**src/rtl/busarb_rr.sv**
```systemverilog
// Round-robin bus arbiter for N_MASTERS requesters with active-low request/grant.
// The grant parks on the last owner, and a contended owner's tenure is capped at MAX_HOLD cycles.
module busarb_rr #(
  parameter  int unsigned N_MASTERS = 4,
  parameter  int unsigned MAX_HOLD  = 16,
  localparam int unsigned IDW       = ($clog2(N_MASTERS) > 1) ? $clog2(N_MASTERS) : 1
) (
  input  logic                 clk,
  input  logic                 reset,
  input  logic [N_MASTERS-1:0] breq_,
  output logic [N_MASTERS-1:0] bgrt_,
  output logic [IDW-1:0]       gnt_id,
  output logic                 preempt
);

  localparam int unsigned HW        = (MAX_HOLD > 1) ? $clog2(MAX_HOLD) : 1;
  localparam int unsigned HOLD_MAX  = (MAX_HOLD == 0) ? 0 : MAX_HOLD - 1;
  localparam logic [HW-1:0] HOLD_LAST = HW'(HOLD_MAX);

  logic [N_MASTERS-1:0] req;
  logic [HW-1:0]        hold_cnt;
  logic [HW-1:0]        nxt_hold;
  logic [IDW-1:0]       nxt_owner;
  logic                 nxt_preempt;
  logic [IDW-1:0]       pick;
  logic [IDW-1:0]       cand;
  logic                 found;
  logic                 owner_req;

  assign req       = ~breq_;
  assign owner_req = req[gnt_id];

  // Search starts one past the owner, so the owner itself is never picked.
  always_comb begin
    pick  = gnt_id;
    cand  = gnt_id;
    found = 1'b0;
    for (int unsigned k = 1; k < N_MASTERS; k++) begin
      cand = IDW'((32'(gnt_id) + k) % N_MASTERS);
      if (!found && req[cand]) begin
        pick  = cand;
        found = 1'b1;
      end
    end
  end

  always_comb begin
    nxt_owner   = gnt_id;
    nxt_hold    = hold_cnt;
    nxt_preempt = 1'b0;
    if (owner_req) begin
      if (MAX_HOLD != 0 && hold_cnt == HOLD_LAST && found) begin
        nxt_owner   = pick;
        nxt_hold    = '0;
        nxt_preempt = 1'b1;
      end else if (MAX_HOLD != 0 && hold_cnt != HOLD_LAST) begin
        nxt_hold = hold_cnt + HW'(1);
      end
    end else if (found) begin
      nxt_owner = pick;
      nxt_hold  = '0;
    end else begin
      nxt_hold = '0;
    end
  end

  always_ff @(posedge clk or posedge reset) begin
    if (reset) begin
      gnt_id   <= '0;
      hold_cnt <= '0;
      preempt  <= 1'b0;
      bgrt_    <= ~N_MASTERS'(1);
    end else begin
      gnt_id   <= nxt_owner;
      hold_cnt <= nxt_hold;
      preempt  <= nxt_preempt;
      bgrt_    <= ~(N_MASTERS'(1) << nxt_owner);
    end
  end

endmodule
```
**config.mk**
```make
export PLATFORM = asap7
export DESIGN_NAME = busarb_rr
export DESIGN_NICKNAME = d
export VERILOG_FILES = /design/src/rtl/busarb_rr.sv
export SDC_FILE = /design/constraint.sdc
export NUM_CORES = 1
export LEC_CHECK = 0
export BUFFER_PORTS_ARGS = -buffer_cell BUFx2_ASAP7_75t_R
export CORE_MARGIN = 1
export CORE_UTILIZATION = 59
export CORNER = TC
export CTS_CLUSTER_SIZE = 30
export DETAILED_ROUTE_END_ITERATION = 8
export GPL_TIMING_DRIVEN = 0
export PLACE_DENSITY = 0.84
export SLEW_MARGIN = 20
export SYNTH_ARGS = -nofsm -noshare
export SYNTH_HDL_FRONTEND = slang
export SYNTH_SLANG_ARGS = --single-unit
```
**constraint.sdc**
```tcl
# times in ps, capacitances in fF
create_clock -name clk -period 540 [get_ports clk]
set_clock_uncertainty 20 [all_clocks]
set_input_delay 54 -clock clk [delete_from_list [all_inputs] [get_ports clk]]
set_output_delay 54 -clock clk [all_outputs]
set_load 0.5 [all_outputs]
```
After elaboration in Yosys (flattened, before gate mapping) --
Index checks and enable logic that the tools add are counted.
Storage, ports and cells: register bits after elaboration 11, latch bits 0, bits in writable memories 0, bits in read-only memories 0, bits of input ports 6, output and inout port bits 7, logic and storage cells 45, memories 0
Cells by class: $add $sub $neg 4, multipliers 0, div/mod/pow operators 0, $lt $le $gt $ge 4, equality and inequality tests 3, shifts and indexed selects 1, muxes and demuxes 22, bitwise gates (word level) 2, reductions and logical operators 5
Operator list (count):
- 2-bit by 3-bit < comparator with 1-bit output (second input constant) | 4
- 2-bit two-way mux | 6
- 4-bit two-way mux | 3
- 1-bit two-way mux | 9
- 1-bit binary-select mux with 2-bit select | 4
- 4-bit inverter | 2
- 2-bit adder (second input constant) | 2
- 4-bit by 1-bit adder with 4-bit output (second input constant) | 1
- 4-bit equality test (second input constant) | 1
- 4-bit inequality test (second input constant) | 1
- 1-bit by 2-bit << shifter with 4-bit output (first input constant) | 1
- 1-bit logical AND | 3
- 3-bit by 1-bit inequality test with 1-bit output (second input constant) | 1
- 2-bit by 1-bit adder with 2-bit output (second input constant) | 1
- 1-bit zero test | 2

Logic depth before layout (Yosys ltp) --
Gate-level depths: netlist (run 1).
word-level depth 15, mapped depth 8, depth with buffers taken out 7

Worst setup path after synthesis (run 1) --
No wires, ideal clock.
kind reg-to-reg, start register gnt_id[0], end register bgrt_[2], library setup time 18.6 ps, data arrival time 257.3 ps, required time 501.4 ps, path slack 244.1 ps, cell stages (with the launch flop) 8, path buffers 0, period minus slack after synthesis 295.9 ps, cell sequence DFFASRHQNx1 AND2x2 AO32x1 OR3x1 OA21x2 AO211x2 INVx4 OR2x6
Between the ends: longest elaborated chain between the ends 15, elaborated cells on any way between the ends 27, classes of those cells 3 x add/sub; 1 x shift; 17 x mux; 1 x bitwise; 5 x reduce/logical
Ends and longest elaborated chain:
- start: declaration | RTL line 12 | output logic [IDW-1:0] gnt_id,
- start signal: assignment | RTL line 74 | gnt_id <= nxt_owner;
- 2-bit by 1-bit adder with 2-bit output | RTL line 39 | cand = IDW'((32'(gnt_id) + k) % N_MASTERS);
- 1-bit binary-select mux with 2-bit select | RTL line 40 | if (!found && req[cand]) begin
- 1-bit two-way mux (not written as such) | RTL line 40
- 1-bit two-way mux | RTL line 40
- 1-bit zero test | RTL line 40
- 1-bit logical AND | RTL line 40
- 1-bit two-way mux | RTL line 40
- 1-bit zero test | RTL line 40
- 1-bit logical AND | RTL line 40
- 1-bit two-way mux | RTL line 40
- 1-bit logical AND | RTL line 52 | if (MAX_HOLD != 0 && hold_cnt == HOLD_LAST && found) begin
- 2-bit two-way mux | RTL line 52
- 2-bit two-way mux (*) | RTL line 51 | if (owner_req) begin
- via nxt_owner[0] | RTL line 23 | logic [IDW-1:0] nxt_owner;
- 1-bit by 2-bit << shifter with 4-bit output (*) | RTL line 77 | bgrt_ <= ~(N_MASTERS'(1) << nxt_owner);
- 4-bit inverter (*) | RTL line 77
- end signal: assignment | RTL line 72 | bgrt_ <= ~N_MASTERS'(1);
- end signal: assignment | RTL line 77
- end: declaration | RTL line 11 | output logic [N_MASTERS-1:0] bgrt_,
Mark *: on every way through the listed nets, which the timed path passes. The rest lies on a longest branch. The select of a mux whose other input is x is not followed. A chain may end at the register's enable or synchronous reset.

Final worst setup path (run 1) --
Ends and elaborated chain as after synthesis.

==> results of run 1 <==
## layer usage
metal	up-vias	routed length, um
M7	-	0
M6	0	0
M5	0	7
M4	6	16
M3	35	92
M2	379	51
M1	304	-
## where the power goes
part	leakage, nW	internal (mW)	switching [mW]
logic	6.54	0.0442	0.0427
registers	1.90	0.0352	0.0101
clock network	0.273	0.00749	0.00750
## flip-flops by register name (all words and copies together), names as in the netlist
register and flops:
preempt 1, gnt_id 2, bgrt_ 4, hold_cnt 4
## worst register-to-register path: cells and delay by family (launching register included)
kind | cells | stage delay (ps)
AOI/OAI and AO/OA | 3 | 88
buffers and inverters | 1 | 13
and+or+nand+nor | 3 | 91
DFF | 1 | 85
## cells in the final DEF, fill, tap and decap left out, types with 2 or more instances in the layout
| cell type | n |
|---|---|
| INVx1 | 15 |
| DFFASRHQNx1 | 11 |
| TIEHIx1 | 11 |
| OA21x2 | 5 |
| NAND2x1 | 5 |
| NOR2x2 | 2 |
| OR3x1 | 2 |
| AND3x1 | 6 |
| BUFx2 | 16 |
| AO21x1 | 4 |
| OR2x2 | 2 |
| OA211x2 | 2 |
| INVx4 | 3 |
| AND4x1 | 2 |
## cell type report
cell class	instances	area (um^2)
Sequential cell	11	4.170
Clock buffer	4	0.2916
Inverter	18	0.9185
Fill cell	99	3.893
Tie cell	11	0.4811
Timing Repair Buffer	12	0.8748
Multi-Input combinational cell	47	5.409
Tap cell	30	0.8748
Buffer	1	0.1458
## logic make-up after synthesis
kind of cell | after synthesis | share of synthesized area (%)
AND/OR/NAND/NOR | 27 | 27.83
XOR/XNOR | 1 | 1.501
buffers and inverters | 19 | 9.959
AO/OA/AOI/OAI | 19 | 21.28
flip-flops | 11 | 39.02
other | 1 | 0.4093
## path summary, 6_finish.rpt
path                             startpoint     endpoint  slack (ps)
min in group clk                hold_cnt[1]  hold_cnt[1]          58
worst max register to register    gnt_id[0]     bgrt_[2]         228
worst min-delay path                  reset     bgrt_[0]          11
max in group asynchronous             reset     bgrt_[3]         438
worst max-delay path              gnt_id[0]     bgrt_[2]         228
worst min register to register  hold_cnt[1]  hold_cnt[1]          58
## metrics by stage
stage	setup slack, ps	hold WS [ps]	cell area, um^2	cells	util [%]
6_report	228.2	11.48	13.17	134	77.18
5_1_grt	224.1	12.41	13.17	134	77.18
4_1_cts	228.3	11.93	13.17	134	77.18
3_5_place_dp	231.0	58.31	12.87	130	75.47
3_3_place_gp	233.2	57.11	12.87	130	75.47
2_1_floorplan	244.1	37.40	11.12	88	-
==> flow_results.org, run 1 <==
** Status
- Outcome :: finished, final reports clean

** STA
- The max-slew violation count came to 0.
- Clock period minus final worst setup slack :: 311.8 ps
- Achievable Freq :: 3.207 GHz
- Setup violations remaining at the end of the flow were counted as 0.
- RSZ-0062 raised after global routing :: no
- Share of the clock period used by the worst path after layout :: 57.75%
- Setup total negative slack :: 0 ps
- Worst slew margin relative to its limit :: 70.21%
- The number of failing hold endpoints at the final stage is 0.
- For the pin with the worst max-slew slack, the measured transition is 95.33 ps.

** Hold path
- Tightest Hold Check Type :: in2async

** Floorplan
- In this run the count of I/O pins placed on the die edge is 13.
- Die area :: 39.14 um^2
- The initialized floorplan defines 15 standard-cell rows.
- Once the floorplan was initialized, standard cells occupied 62.65% of the core.
- After floorplanning, the core was sized to cover 17.06 um^2.
- The floorplan step set the die width to 6.256 um.
- Height of the die :: 6.256 um

** Yosys
- Counting every instance in the synthesized netlist gives 78.
- Average cell area after synthesis :: 0.1370 um^2
- YS warnings :: 1
- The cell area that synthesis handed to floorplanning was 10.69 um^2.
- Post-synthesis cell type with the largest combined area :: DFFASRHQNx1
- Share of async-settable or async-resettable flops after synthesis :: 100.0%
- The most common cell in the synthesized netlist is INVx1.
- Counting flops and latches in the post-synthesis netlist gives 11.
- After synthesis, the most frequently instantiated cells are INVx1 (15), DFFASRHQNx1 (11), AND3x1 (6).
- Predominant post-synthesis flop cell :: DFFASRHQNx1
- After synthesis, the netlist uses 31 different library cells.
- The share of synthesized area in the top cell type comes to 39.02%.
- Part of the Yosys area used for sequential elements :: 39.02%
- Most area-consuming cells after synthesis :: DFFASRHQNx1 (39%), INVx1 (6.1%), AND3x1 (4.9%)

** CTS
- The number of setup buffers added after CTS is 0.
- In this run the number of H-tree levels came out at 1.
- CTS buffer count :: 3
- Clock Path Buffers :: 2
- The number of gates resized after CTS was 0.
- CTS tree :: built
- Cts hold-fix bufs :: 0
- Root buffer cell :: BUFx2
- Clock latency on the worst-skew pair, taken at its later pin, is 39 ps.
- Sink Count :: 11
- Clock-pin slew was measured on the worst setup and hold paths at 20 ps.

** Global route
- For this run, global-route usage on M3 was measured as 13.87%.
- The total overflow left after global routing is 0.
- Grt peak-use layer :: M3
- Global routing used 10.29% of the available M2 tracks.
- M4 track utilization from global routing :: 2.433%
- Global-route wire length before repair :: 292 um
- Global Route Usage Sum :: 6.269%
- Entering global routing, the biggest net connects 12 pins.
- The via count of the first global-routing pass was 761.

** Flow run
- Across the run, the number of max-cap violations was 0.

** Power and ir drop
- Power comes to 0.1473 mW.
- Maximum vdd drop :: 3.298 mV
- Leak pwr :: 8.712 nW
- PwrDens :: 11190 nW/um^2

** Placement
- DP Wirelength :: 138.8 um
- Final RePlAce weighted congestion :: 0.5034
- Port Buffers :: 12

** Worst setup path
- On the worst path, the slowest cell contributes a delay of 85 ps.
- For the worst flop-to-flop path, the logic depth is 7.
- Kind of cell with the highest combined delay on the critical path :: simple AND/OR/NAND/NOR gates
- STA classifies the critical path startpoint as a flip-flop.
- Max FO, Critical Path :: 4
- Together, buffers and inverters on the worst path number 1.
- STA classifies the critical path endpoint as a flip-flop.
- Critical Path Slowest Stage Cell :: DFFASRHQNx1
- The critical path goes through AND2x2 > AO32x1 > OR3x1 > OA21x2 > AO211x2 > INVx4 > OR2x6.
- Count of cell instances traversed by the critical path :: 7
- CP arrival :: 317 ps
- At the worst endpoint, the required time is 545 ps.
- Startpoint-to-endpoint class of the critical path :: reg2reg

** Routing
- Drt initial violations :: 14
- Detail-routed net length per standard cell :: 1.246 um
- Vias per cell :: 5.403
- After detailed routing, the number of remaining DRC violations is 0.
- Total detailed-routing wirelength :: 167 um
- ANT nets after route :: 0
- Routed vias :: 724
- Before antenna repair, the detailed router went through 3 iterations.

** Cells and area
- Fraction of final layout cells sized beyond drive strength 1 :: 38.46%
- The number of antenna diodes in the final layout is 0.
- Relative to the synthesized area, the layout overhead comes to 23.19%.
- Post-layout net count :: 111
Note: power is estimated with default switching activity, not from simulation.
==> inputs of run 2 (changes only) <==
- CORE_UTILIZATION: 59 -> 55
- PLACE_DENSITY: 0.84 -> 0.79
- clock period: 540 -> 300 ps (I/O delays scaled with it)
==> run 2 against run 1 <==
Compared with the run above: hold slack worse by 7.2 ps; via count up 7.5%; first-iteration DRC count down 57%; critical endpoint unchanged; global-route usage shrank 0.90 points; count of clock-buffer cells in the layout unchanged.
==> flow_results.org, run 2 (synthesis results as in run 1) <==
** Hold path
- Tightest Hold Check Type :: in2async

** STA
- The max-slew violation count was 0 (unchanged).
- RSZ-0062 raised after global routing :: yes
- The time the final worst path needs with I/O delays and setup was 296.8 ps (-15.08 ps).
- Worst slew pin tran :: 97.66 ps (+2.333 ps)
- Final Hold Violating Endpoints :: 0 (unchanged)
- Post-layout worst setup margin :: 3.239 ps (-224.9 ps)
- Share of the clock period used by the worst path after layout :: 98.92% (+41 points)
- Worst slew margin relative to its limit :: 69.48% (-0.73 points)
- The final setup violation count came to 0 (unchanged).
- The maximum clock frequency came to 3.370 GHz (+5.1%).

** Cells and area
- Most frequent standard cell in the layout excluding fill and tap cells :: BUFx2
- The post-route cell area is 13.84 um^2 (+5.1%).
- The post-layout utilization of the core was 73.23% (-4.0 points).
- Registers with the most flip-flops :: bgrt_: 4 flops, hold_cnt: 4 flops, gnt_id: 2 flops
- Ant. Diodes :: 0 (unchanged)
- The layout filler cell count came to 118 (+19%).
- The number of nets in the layout was 116 (+4.5%).
- Top library cells by usage in the layout, fill and taps aside :: BUFx2 (16), INVx1 (15), DFFASRHQNx1 (11), TIEHIx1 (11), AND3x1 (6)
- Signed area change from the synthesized netlist to the final layout :: 29.47%
- The fraction of final layout cells with drive strength greater than 1 is 41.28% (+2.8 points).

** Global route
- The global-route M3 utilization is 11.88% (-2.0 points).
- Grt peak-use layer :: M3
- The M2 global-route usage is 10.76% (+0.47 points).
- The first-pass GRT wire length came to 293 um (+0.34%).
- Number of global-route vias before repair :: 737 (-3.2%)
- Maximum number of pins on one net before global-route repair :: 12 (unchanged)
- Aggregate global routing overflow :: 0 (unchanged)
- Global Route Usage Sum :: 5.370% (-0.90 points)
- M4 track utilization from global routing :: 0.8081% (-1.6 points)

** Routing
- The number of vias after detailed routing is 778 (+7.5%).
- The final wirelength was 169 um (+1.2%).
- The average wire length per cell after detail routing is 1.199 um (-3.8%).
- The post-detailed-route via-to-cell ratio was 5.518 (+2.1%).
- Drt initial violations :: 6 (-8)
- The total DRC errors in the routed layout came to 0 (unchanged).
- The number of iterations in the first detailed-routing pass is 2 (-1).
- The post-route antenna net violation count is 0 (unchanged).

** Placement
- The detailed-placement wirelength estimate came to 131.9 um (-5.0%).
- The placer congestion estimate came to 0.4745 (-5.7%).
- Area post-placement :: 12.93 um^2 (+0.45%)
- The number of port buffers is 12 (unchanged).
- The worst slack at placement was -6.841 ps (-237.8 ps).

** Worst setup path
- The required time at the worst-slack endpoint was 306 ps (-239 ps).
- Worst Setup Start Kind :: flip-flop
- Reg2Reg Launch Point :: gnt_id[0]
- Startpoint of the most critical setup path :: gnt_id[0]
- Worst-case register-to-register setup slack :: 3 ps (-225 ps)
- Startpoint-to-endpoint class of the critical path :: reg2reg
- Category of the worst setup path capture point :: flip-flop
- The top fanout value on the critical path was 4 (unchanged).
- CP arrival :: 303 ps (-15 ps)

** CTS
- The number of buffers created by CTS was 3 (unchanged).
- H-tree Lvls :: 1 (unchanged)
- TritonCTS built the clock tree.
- Clock Path Buffers :: 2 (unchanged)
- The clock insertion delay at the later pin of the skew report came to 40 ps (about the same).
- Reg clk slew, reported paths :: 22 ps (about the same)
- CTS placed an instance of BUFx2 at the clock tree root.
- The clock sink count came to 11 (unchanged).

** Floorplan
- The number of standard-cell rows in the floorplan is 16 (+1).
- Die X :: 6.408 um (+2.4%)
- The starting density of the core is 56.56% (-6.1 points).
- Height of the die :: 6.408 um (+2.4%)
- I/O pin count :: 13 (unchanged)
- The core outline area is 18.90 um^2 (+11%).
- Die area :: 41.06 um^2 (+4.9%)

** Power and ir drop
- The total power per unit cell area was 20830 nW/um^2 (+86%).
- The maximum resistive drop on vdd was 5.143 mV (+56%).
- The static leakage was 9.513 nW (+9.2%).

** Status
- The run finished with clean final reports.

** Flow run
- Max-cap violations :: 0 (unchanged)
-- run 2: changes by cell type in the layout (fill, tap and decap cells not counted) --
cell and change:
AND2x4 +1, AND2x2 -1, BUFx10 +1, BUFx3 +4
-- run 2: worst max-delay path, stage by stage, from the launching register on --
cell	delay, ps
DFFASRHQNx1	58
BUFx3	28
AND2x4	22
AO32x1	29
OR3x1	35
OA21x2	27
AO211x2	29
INVx4	12
OR2x6	20
-- run 2: area by class of cell --
class	instances	area, um^2	share of cell area (%)
Buffer	1	0.1458	1.054
Clock buffer	4	0.4228	3.056
Inverter	18	0.9185	6.639
Multi-Input combinational cell	47	5.468	39.52
Sequential cell	11	4.170	30.14
Tap cell	32	0.9331	6.744
Tie cell	11	0.4811	3.477
Timing Repair Buffer	17	1.298	9.378
-- run 2: repair_timing --
item                                   in CTS  in global routing
setup buffers                               3                  1
setup endpoints to repair                   1                  1
resized for setup                           0                  1
hold buffers                                1                  0
gates cloned                                0                  0
endpoints found under the hold margin      11                  0
pin swaps                                   1                  3
-- run 2: power by group --
| part | internal [mW] | switching, mW | leakage [nW] |
|---|---|---|---|
| clock network | 0.0241 | 0.0142 | 0.512 |
| registers | 0.0634 | 0.0120 | 1.90 |
| logic | 0.0902 | 0.0843 | 7.10 |
| total | 0.178 | 0.111 | 9.51 |
-- run 2: final timing paths --
kind | to | cells after the start
setup / recovery | bgrt_[2] | 8
hold / removal | bgrt_[0] | 3
hold reg to reg | hold_cnt[1] | 2
setup reg to reg | bgrt_[2] | 8
min in group clk | preempt | 4
max in group asynchronous | bgrt_[3] | 3
-- run 2: per-layer routing --
layer  share of wire [%]  routed length, um  up-vias
M5                   4.7                  8        0
M7                     0                  0        -
M6                     0                  0        0
M3                    55                 93       42
M1                     -                  -      314
M4                   5.3                  9       12
M2                    33                 56      410
-- run 2: metrics by stage --
step,hold WS [ps],total power [mW],setup TNS (ps),instances
final,4.298,0.2882,0,141
after detailed placement,34.23,0.2377,-6.841,132
after global placement,33.65,0.2355,-6.880,132
after global routing,5.099,0.2991,-2.184,141
after floorplan,13.40,0.2131,0,88
after CTS,3.718,0.2848,0,140
==> inputs of run 3 (changes only) <==
- RECOVER_POWER: default -> 100
- clock period: 300 -> 310 ps (I/O delays scaled with it)
==> run 3 against run 2 <==
Compared with the run above: register-to-register slack improved by 8 ps; design area shrank 1.1%; power decreased by 4.5%; worst setup slack improved by 8.0 ps; die area unchanged; core utilization fell by 0.77 points; sequential share of layout area rose by 0.32 points; via count decreased by 1.9%; final cell count down 0.71%; sequential power down 3%; critical path type unchanged; critical endpoint unchanged.
==> flow_results.org, run 3 (synthesis results as in run 1) <==
** Worst setup path
- Reg2Reg Launch Point :: gnt_id[0]
- The peak per-stage delay on the critical path was 58 ps (about the same).
- The largest individual stage delay along the critical path comes from the cell DFFASRHQNx1.
- The data arrival time of the worst path is 305 ps (+3 ps).
- Startpoint of the most critical setup path :: gnt_id[0]
- The top fanout value on the critical path came to 4 (unchanged).
- STA classifies the critical path endpoint as a flip-flop.
- Depth of the worst register-to-register path :: 8 (unchanged)
- The endpoint identified for the worst register-to-register timing path is bgrt_[2].
- The signal on the critical path passes through BUFx3 > AND2x2 > AO32x1 > OR3x1 > OA21x2 > AO211x2 > INVx4 > OR2x6.
- Worst-case register-to-register setup slack :: 11 ps (+8 ps)
- The worst setup path is of the reg2reg kind.
- Worst Setup Start Kind :: flip-flop
- WP data required :: 317 ps (+11 ps)

** CTS
- The clock sink count is 11 (unchanged).
- H-tree Lvls :: 1 (unchanged)
- The root buffer cell chosen for the clock tree is BUFx2.
- CTS buffer count :: 3 (unchanged)
- Clock insertion delay at the later pin of the skew report :: 40 ps (about the same)
- Reg clk slew, reported paths :: 22 ps (about the same)
- The maximum buffer depth of the clock tree was 2 (unchanged).
- Post-cts resize count :: 0 (unchanged)
- TritonCTS built the clock tree.

** Floorplan
- Height of the die :: 6.408 um (unchanged)
- I/O pin count :: 13 (unchanged)
- Count of standard-cell rows :: 16 (unchanged)
- The die extent in x is 6.408 um (unchanged).
- Core Footprint :: 18.90 um^2 (unchanged)
- Starting density of the core :: 56.56% (unchanged)
- Die area :: 41.06 um^2 (unchanged)

** STA
- The final setup violation count is 0 (unchanged).
- Clock period minus final worst setup slack :: 298.7 ps (+1.971 ps)
- Max-slew violations :: 0 (unchanged)
- The number of failing hold endpoints at the final stage came to 0 (unchanged).
- RSZ-0062 raised after global routing :: no
- The maximum clock frequency came to 3.347 GHz (-0.66%).
- Worst slew pin tran :: 97.18 ps (-0.4854 ps)
- The final-layout setup total negative slack came to 0 ps (unchanged).
- Share of the clock period used by the worst path after layout :: 96.37% (-2.6 points)
- Worst slew margin relative to its limit :: 69.63% (+0.15 points)

** Global route
- Global Route Usage Sum :: 5.282% (-0.089 points)
- Maximum number of pins on one net before global-route repair :: 12 (unchanged)
- The first-pass GRT wire length came to 287 um (-2.0%).
- The via count of the first global-routing pass was 727 (-1.4%).
- The overflow left after global routing was 0 (unchanged).

** Routing
- The post-detailed-route via-to-cell ratio is 5.450 (-1.2%).
- The final wirelength was 168 um (-0.59%).
- Drc violations :: 0 (unchanged)
- The number of vias after detailed routing came to 763 (-1.9%).
- Detail-routed net length per standard cell :: 1.200 um (+0.12%)
- ANT nets after route :: 0 (unchanged)
- 1st-pass router iterations :: 2 (unchanged)
- The violation count after the first detailed-routing iteration came to 4 (-2).

** Cells and area
- The fraction of final layout cells with drive strength greater than 1 is 40.74% (-0.54 points).
- Signed area change from the synthesized netlist to the final layout :: 28.11%
- The post-layout utilization of the core came to 72.45% (-0.77 points).
- Number of inserted filler cells in the final layout :: 122 (+3.4%)
- The library cell used most frequently in the layout, excluding fill and tap cells, is BUFx2.
- Post-layout net count :: 115 (-0.86%)
- Ant. Diodes :: 0 (unchanged)
- Registers with the most flip-flops :: bgrt_: 4 flops, hold_cnt: 4 flops, gnt_id: 2 flops
- Leaving out fill and tap cells, the most frequent cells in the layout are BUFx2 (16), INVx1 (15), DFFASRHQNx1 (11), TIEHIx1 (11), AND3x1 (6).

** Placement
- DP Wirelength :: 131.9 um (unchanged)
- The placer congestion estimate was 0.4745 (unchanged).
- The number of port buffers is 12 (unchanged).

** Flow run
- The max-cap violation count was 0 (unchanged).

** Status
- The flow ran to the end, and the final reports show no timing, DRC or antenna violations.

** Power and ir drop
- The static leakage is 9.329 nW (-1.9%).
- The maximum resistive drop on vdd came to 5.023 mV (-2.3%).
- PwrDens :: 20100 nW/um^2 (-3.5%)
- Pwr Total :: 0.2751 mW (-4.5%)

** Hold path
- In this run the worst hold path is classified as in2async.
-- run 3: cell count changes in the layout (fill, tap and decap cells not counted), sizes merged --
| cell | before | now |
|---|---|---|
| BUF | 22 | 21 |
-- run 3: per-stage QoR --
| stage | hold slack, ps | cell area, um^2 | cells | setup slack, ps |
|---|---|---|---|---|
| 3_3_place_gp | 34.65 | 12.93 | 132 | 3.120 |
| 5_1_grt | 6.099 | 13.69 | 140 | 5.718 |
| 6_report | 4.462 | 13.69 | 140 | 11.27 |
| 4_1_cts | 4.718 | 13.52 | 138 | 1.351 |
| 2_1_floorplan | 14.40 | 11.12 | 88 | 14.08 |
| 3_5_place_dp | 35.23 | 12.93 | 132 | 3.159 |
-- run 3: report_power, final --
group          switching [mW]  total, mW  internal, mW
clock network          0.0141     0.0374        0.0233
logic                  0.0800      0.164        0.0842
registers              0.0122     0.0735        0.0613
-- run 3: how the worst max path moves through the flow --
stage | depth (start not counted) | endpoint
finish | 8 | bgrt_[2]
floorplan | 7 | bgrt_[2]
global placement | 7 | bgrt_[2]
global route | 8 | bgrt_[2]
CTS | 7 | bgrt_[2]
detailed placement | 7 | bgrt_[2]
-- run 3: timing repair --
item,CTS,global route
endpoints found under the setup margin,1,1
hold buffers,1,0
setup buffers,1,2
endpoints found under the hold margin,8,0
-- run 3: final cells by class --
class | count | area [um^2] | share of cell area, %
Sequential cell | 11 | 4.170 | 30.46
Buffer | 1 | 0.1458 | 1.065
Tap cell | 32 | 0.9331 | 6.816
Multi-Input combinational cell | 47 | 5.409 | 39.51
Inverter | 18 | 0.9185 | 6.709
Tie cell | 11 | 0.4811 | 3.514
Clock buffer | 4 | 0.4228 | 3.088
Timing Repair Buffer | 16 | 1.210 | 8.839
-- run 3: layer usage --
metal	global-route usage [%]	vias up	wire length (um)
M1	-	312	-
M2	10.58	400	58
M3	11.65	39	92
M4	0.8081	12	8
M5	2.588	0	8
M6	0	0	0
M7	0	-	0
-- run 3: critical path, delay by kind of cell, from the launching register on --
family	cells	cell delay [ps]
and+or+nand+nor	3	78
buffers and inverters	2	40
AOI/OAI and AO/OA	3	87
DFF	1	58
